<file path="src/rtl/falafel_lsu_arbiter.sv">
// Round-robin arbiter sharing one LSU port between NUM_REQ requesters,
// one transaction outstanding, with exclusive ownership across LOCK/UNLOCK.
module falafel_lsu_arbiter #(
  parameter int unsigned NUM_REQ = 2,
  parameter int unsigned DATA_W  = 64,
  parameter int unsigned BLOCK_W = 2 * DATA_W,
  parameter int unsigned IDX_W   = (NUM_REQ > 1) ? $clog2(NUM_REQ) : 1
) (
  input  logic                       clk_i,
  input  logic                       rst_i,
  input  logic [NUM_REQ-1:0]         req_valid_i,
  output logic [NUM_REQ-1:0]         req_ready_o,
  input  logic [NUM_REQ*3-1:0]       req_op_i,
  input  logic [NUM_REQ*DATA_W-1:0]  req_addr_i,
  input  logic [NUM_REQ*BLOCK_W-1:0] req_data_i,
  output logic [NUM_REQ-1:0]         rsp_valid_o,
  output logic [BLOCK_W-1:0]         rsp_data_o,
  output logic                       lsu_req_valid_o,
  input  logic                       lsu_req_ready_i,
  output logic [2:0]                 lsu_op_o,
  output logic [DATA_W-1:0]          lsu_addr_o,
  output logic [BLOCK_W-1:0]         lsu_data_o,
  input  logic                       lsu_rsp_valid_i,
  input  logic [BLOCK_W-1:0]         lsu_rsp_data_i,
  output logic                       lock_held_o,
  output logic [IDX_W-1:0]           lock_owner_o
);

  localparam int unsigned OP_W      = 3;
  localparam logic [OP_W-1:0] OP_LOCK   = 3'd4;
  localparam logic [OP_W-1:0] OP_UNLOCK = 3'd5;

  typedef enum logic [1:0] {IDLE, ISSUE, WAIT_RSP} state_e;

  state_e            state_q, state_d;
  logic [IDX_W-1:0]  grant_q, grant_d;
  logic [IDX_W-1:0]  rr_q, rr_d;
  logic              held_q, held_d;
  logic [IDX_W-1:0]  owner_q, owner_d;
  logic [OP_W-1:0]   cur_op_q, cur_op_d;

  logic [NUM_REQ-1:0] eligible;
  logic               pick_found;
  logic [IDX_W-1:0]   pick_idx;
  int unsigned        cand;
  logic [IDX_W-1:0]   grant_next;

  // Eligible set and first eligible index at or after rr_q, wrapping
  always_comb begin
    eligible   = '0;
    pick_found = 1'b0;
    pick_idx   = '0;
    cand       = 0;
    if (held_q) eligible[owner_q] = req_valid_i[owner_q];
    else        eligible = req_valid_i;
    for (int unsigned i = 0; i < NUM_REQ; i++) begin
      cand = 32'(rr_q) + i;
      if (cand >= NUM_REQ) cand = cand - NUM_REQ;
      if (!pick_found && eligible[IDX_W'(cand)]) begin
        pick_found = 1'b1;
        pick_idx   = IDX_W'(cand);
      end
    end
  end

  assign grant_next = (32'(grant_q) + 1 >= NUM_REQ) ? '0 : grant_q + IDX_W'(1);

  always_ff @(posedge clk_i) begin
    if (rst_i) begin
      state_q  <= IDLE;
      grant_q  <= '0;
      rr_q     <= '0;
      held_q   <= 1'b0;
      owner_q  <= '0;
      cur_op_q <= '0;
    end else begin
      state_q  <= state_d;
      grant_q  <= grant_d;
      rr_q     <= rr_d;
      held_q   <= held_d;
      owner_q  <= owner_d;
      cur_op_q <= cur_op_d;
    end
  end

  always_comb begin
    state_d         = state_q;
    grant_d         = grant_q;
    rr_d            = rr_q;
    held_d          = held_q;
    owner_d         = owner_q;
    cur_op_d        = cur_op_q;
    req_ready_o     = '0;
    rsp_valid_o     = '0;
    rsp_data_o      = '0;
    lsu_req_valid_o = 1'b0;
    lsu_op_o        = '0;
    lsu_addr_o      = '0;
    lsu_data_o      = '0;
    case (state_q)
      IDLE: begin
        if (pick_found) begin
          grant_d = pick_idx;
          state_d = ISSUE;
        end
      end
      ISSUE: begin
        lsu_req_valid_o      = 1'b1;
        lsu_op_o             = req_op_i[32'(grant_q)*OP_W +: OP_W];
        lsu_addr_o           = req_addr_i[32'(grant_q)*DATA_W +: DATA_W];
        lsu_data_o           = req_data_i[32'(grant_q)*BLOCK_W +: BLOCK_W];
        req_ready_o[grant_q] = lsu_req_ready_i;
        if (lsu_req_ready_i) begin
          cur_op_d = lsu_op_o;
          state_d  = WAIT_RSP;
        end
      end
      WAIT_RSP: begin
        rsp_valid_o[grant_q] = lsu_rsp_valid_i;
        rsp_data_o           = lsu_rsp_data_i;
        if (lsu_rsp_valid_i) begin
          state_d = IDLE;
          // Only the owner can be granted while held, so its UNLOCK releases
          if (cur_op_q == OP_LOCK) begin
            held_d  = 1'b1;
            owner_d = grant_q;
          end else if (cur_op_q == OP_UNLOCK && held_q && owner_q == grant_q) begin
            held_d = 1'b0;
          end
          if (!held_d) rr_d = grant_next;
        end
      end
      default: state_d = IDLE;
    endcase
  end

  assign lock_held_o  = held_q;
  assign lock_owner_o = owner_q;

endmodule

</file>
<file path="config.mk">
export PLATFORM = asap7
export DESIGN_NAME = falafel_lsu_arbiter
export DESIGN_NICKNAME = d
export VERILOG_FILES = /design/src/rtl/falafel_lsu_arbiter.sv
export SDC_FILE = /design/constraint.sdc
export NUM_CORES = 1
export LEC_CHECK = 0
export BUFFER_PORTS_ARGS = -buffer_cell BUFx3_ASAP7_75t_R
export CAP_MARGIN = 20
export CORE_AREA = 0.8 0.8 28.6 28.8
export CORNER = WC
export DETAILED_ROUTE_END_ITERATION = 6
export DIE_AREA = 0 0 29.4 29.6
export PLACE_DENSITY_LB_ADDON = 0.1
export SYNTH_ARGS = -nofsm -noshare
export SYNTH_HDL_FRONTEND = slang
export SYNTH_SLANG_ARGS = --single-unit
</file>
<file path="constraint.sdc">
# times in ps, capacitances in fF
create_clock -name clk_i -period 310 [get_ports clk_i]
set_clock_uncertainty 5 [all_clocks]
set_input_delay 0 -clock clk_i [delete_from_list [all_inputs] [get_ports clk_i]]
set_output_delay 0 -clock clk_i [all_outputs]
set_load 3 [all_outputs]
</file>
## Word-level counts from Yosys, hierarchy flattened

Cells that the tools add are included.

| storage, ports and cells | value |
|---|---|
| output and inout port bits | 330 |
| word-level logic and storage cells | 82 |
| input bits | 524 |
| bits in registers | 9 |

| operators by class | value |
|---|---|
| bitwise operators | 4 |
| add/subtract/negate cells | 5 |
| multiplexer cells | 33 |
| $lt $le $gt $ge | 9 |
| equal/unequal tests | 8 |
| reductions and logical operators | 13 |
| $mul | 1 |
| shift operators | 3 |

Operators by type and width:

| cell | count |
|---|---|
| 128-bit 2-to-1 mux | 2 |
| 256-bit by 9-bit variable part select with 128-bit output | 1 |
| 128-bit by 8-bit variable part select with 64-bit output | 1 |
| 64-bit 2-to-1 mux | 1 |
| 1-bit 2-to-1 mux | 20 |
| 2-bit 2-to-1 mux | 6 |
| 3-bit AND reduction | 3 |
| 1-bit by 2-bit less-than comparator with 1-bit output (second input constant) | 4 |
| 2-bit AND | 3 |
| 3-bit == test (second input constant) | 2 |
| 2-bit != test (second input constant) | 3 |
| 2-bit case mux with 3 select lines | 1 |
| 2-bit AND reduction | 3 |
| 6-bit by 4-bit variable part select with 3-bit output | 1 |
| 1-bit logical AND | 5 |
| 1-bit by 1-bit adder with 2-bit output (second input constant) | 2 |
| 2-bit >= comparator (second input constant) | 2 |
| 1-bit by 2-bit multiplier with 3-bit output (second input constant) | 1 |
| 3-bit 2-to-1 mux | 1 |
| 1-bit demux with 1-bit select | 2 |
| 2-bit by 1-bit == test with 1-bit output (second input constant) | 1 |
| 2-bit == test (second input constant) | 1 |
| 1-bit >= comparator (second input constant) | 2 |
| 1-bit by 2-bit >= comparator with 1-bit output (second input constant) | 1 |
| 6 further kinds | 7 |

## Logic depth before layout (Yosys ltp)

| logic depth | value |
|---|---|
| word-level depth | 14 |
| gate-level depth with buffers | 6 |
| gate-level depth less buffers | 5 |

## Worst setup path before layout

OpenSTA, ideal clock, no wires.

| timing | value |
|---|---|
| kind | reg-to-reg |
| start | reg state_q[1] |
| end | reg cur_op_q[2] |
| library setup time | 27.6 ps |
| arrival | 292.6 ps |
| slack | -15.2 ps |
| path buffers | 2 |
| period minus slack after synthesis | 325.2 ps |
| data required time | 277.4 ps |
| stages on the path, launching flop included | 7 |
| path through | DFFHQNx1 > INVx2 > OR3x1 > BUFx3 > NAND2x1 > OA211x2 > BUFx2 |

| between the ends | value |
|---|---|
| word-level cells in the longest chain between the ends | 2 |

RTL lines:

| what | RTL line | RTL |
|---|---|---|
| start: declaration | 35 | `state_e state_q, state_d;` |
| start signal: assignment | 77 | `state_q <= state_d;` |
| 2-bit by 1-bit == test with 1-bit output | 100 | `case (state_q)` |
| 2-bit AND reduction (no line) | - |  |
| end signal: assignment | 82 | `cur_op_q <= cur_op_d;` |
| end: declaration | 40 | `logic [OP_W-1:0] cur_op_q, cur_op_d;` |

No other way between the ends.
A chain may end at the register's enable or synchronous reset.

## Final worst setup path

| timing | value |
|---|---|
| start | reg grant_q |
| end | out lsu_data_o[66] |

| between the ends | value |
|---|---|
| word-level cells in the longest chain between the ends | 2 |

RTL lines:

| what | RTL line | RTL |
|---|---|---|
| start: declaration | 36 | `logic [IDX_W-1:0] grant_q, grant_d;` |
| start signal: assignment | 78 | `grant_q <= grant_d;` |
| 256-bit by 9-bit variable part select with 128-bit output | 111 | `lsu_data_o = req_data_i[32'(grant_q)*BLOCK_W +: BLOCK_W];` |
| 128-bit 2-to-1 mux | 100 |  |
| end: declaration | 22 | `output logic [BLOCK_W-1:0] lsu_data_o,` |

No other way between the ends.

==> flow_summary.toml <==
[clock_network]
cts.sink_count = 9
clk_latency_ps = 60
h-tree-depth = 1
cts_tree = "built"
root_buffer = "BUFx8"
cts_buffer_depth = 2
cts_buffers = 3
path_clk_slew_ps = 16

[timing]
finalSetupViolCount = 334
max_freq_mhz = 2400
finalSetupTns_ps = -26968
slew_viol_final = 0
worstMarginPinSlew_ps = 70.7
finalWorstSetupSlack_ps = -107
rsz0062_at_grt = "true"
hold_violations = 0
hold_slack_ps = 3.66
post-route-period-util_pct = 134
min_period_ps = 417
maxSlewHeadroom_pct = 77.9

[yosys]
yosys_warnings = 1
synth_cell_types = 24
synth_comb_area_leader = "simple AND/OR/NAND/NOR gates"
async_flop_share_pct = 0
ys.flop_type = "DFFHQNx1"
ys_seq_elements = 9
syn_area_sq_um = 77.0
synth-compound-area-share_pct = 24.3
syn_area_per_cell_sq_um = 0.0889
synth_simple_gate_area_share_pct = 61.4
yosys.area_share.adder_pct = 0
syn_nets = 1390
syn_inst = 866
synth_seq_area_share_pct = 3.41
synth-xor-area-share_pct = 0.208

[global_route]
gr-total-overflow = 0
track_usage_pct = 7.34
grt_max_degree = 39
grt_pass1_wl_mm = 7.68
grt_pass1_vias = 11800

[flow_run]
maxCapViolations = 0

[floorplan]
core.rowCount = 103
die_height_um = 29.6
initial_utilization_pct = 9.97
io_pins = 854
die_area_sq_um = 870
dieWidth_um = 29.4
core_sq_um = 772

[drt]
wl_m3_mm = 1.95
firstDrtPassIters = 4
wl_mm = 5.71
m2_length_mm = 1.99
wire_per_inst_um = 2.90
vias = 11900
drtIter0Drc = 186
postRouteAntennaNets = 0
vias_per_cell = 6.03
dr_wl_m4_um = 927
remaining_drc_errors = 0

[final_layout]
final_cell_mix = "BUFx3 (814), AND2x2 (380), AO21x1 (195)"
area_delta_synth_final_pct = 118
final_common_cell = "BUFx3"
design_area_sq_um = 167
post-route-util_pct = 21.7
final_nets = 2236
drive_gt1_share_pct = 78.8
diodes = 0

[setup_path]
worst_r2r_endpoint = "lock_held_o"
r2r-start = "grant_q"
critPathLaunchType = "flip-flop"
worstSetupPathType = "reg -> out"
cp-endpoint = "lsu_data_o[66]"
r2r_cells = 6
crit_arrival_ps = 412
cp.required_ps = 305
worst-path-max-fanout = 14
reg2reg_slack_ps = -69
crit_path_start = "grant_q"
endpoint_kind = "output port"

[hold_path]
min-delay-path-class = "in -> reg"

[status]
violations = "negative setup slack"
status = "finished, violations left"

[power]
ir_drop_uv = 1070
p_per_area_nw_per_um2 = 3970
p_total_mw = 0.664
leakage_nw = 3130

[place]
dpl.hpwl_mm = 5.06
gp_congestion = 0.598
postPlaceCellArea_sq_um = 160
io_buffers = 853
cells by family (layout without fill, tap and decap cells):
kind of cell	Yosys count	count (layout)
compound gates	208	208
flops	9	9
xor+xnor	1	1
buf+inv	108	953
simple gates	540	540
worst max-delay path, cell delays in order, from the launching register on:
cell and delay, ps:
DFFHQNx3 122, BUFx12f 46, BUFx6f 39, AND2x2 35, AO21x1 37, AND2x2 32, BUFx3 31
through the flow:
stage | worst slack (ps) | cells
2_1_floorplan | -8.17 | 866
6_report | -107 | 1969
3_3_place_gp | -57.9 | 1956
4_1_cts | -111 | 1964
5_1_grt | -120 | 1969
3_5_place_dp | -60.3 | 1956
flip-flops by register name, indices dropped and copies added, names as in the netlist:
signal and flops:
rr_q 1, lock_held_o 1, cur_op_q 3, lock_owner_o 1, grant_q 1, state_q 2
power breakdown:
group          switching (mW)  total, mW  internal [mW]
registers             0.00181     0.0322         0.0304
clock network          0.0103     0.0383         0.0280
logic                   0.234      0.594          0.356
total                   0.246      0.664          0.415
cell type report:
cell class	instances	area (sq um)
clock buffers	4	0.598
fillers	3707	604
inverters	11	0.729
multi-input cells	749	66.8
flip-flops and latches	9	2.68
well taps	258	7.52
repair buffers	938	89.1
synthesized netlist by cell type, types with 3 or more instances:
cell type,number,area [sq um]
OA211x2,3,0.350
AND2x2,391,34.2
AO21x1,195,17.1
OR3x1,4,0.350
INVx2,3,0.175
AOI211x1,3,0.525
AND3x1,131,11.5
NOR2x1,7,0.612
NAND2x1,3,0.262
INVx1,7,0.306
DFFHQNx1,9,2.62
BUFx3,22,1.92
BUFx2,71,5.18
OA21x2,4,0.408
what timing repair did:
action / CTS / global route
setup buffers: 1 / 3
endpoints found under the setup margin: 335 / 335
gates resized for setup: 53 / 65
hold buffers: 3 / 0
endpoints found under the hold margin: 5 / 0
gates cloned: 0 / 2
pin swaps: 1 / 12
worst min path at each step:
stage | from | end | slack [ps] | cells past startpoint
finish | lsu_rsp_valid_i | state_q[1] | 4 | 4
global route | lsu_rsp_valid_i | state_q[1] | 6 | 4
CTS | lsu_rsp_valid_i | state_q[1] | 5 | 4
detailed placement | rst_i | state_q[1] | 31 | 2
global placement | rst_i | state_q[1] | 31 | 2
floorplan | lsu_rsp_valid_i | state_q[1] | 12 | 2
routing by layer:
| layer | vias to the layer above | GRT usage, % | share of wire [%] |
|---|---|---|---|
| M3 | 1206 | 11.3 | 34 |
| M4 | 542 | 5.64 | 16 |
| M7 | - | 0 | 0 |
| M6 | 2 | 0 | 0 |
| M2 | 5591 | 14.7 | 35 |
| M1 | 4536 | - | - |
| M5 | 2 | 5.37 | 15 |
No activity file was read; power rests on OpenSTA's default activity.
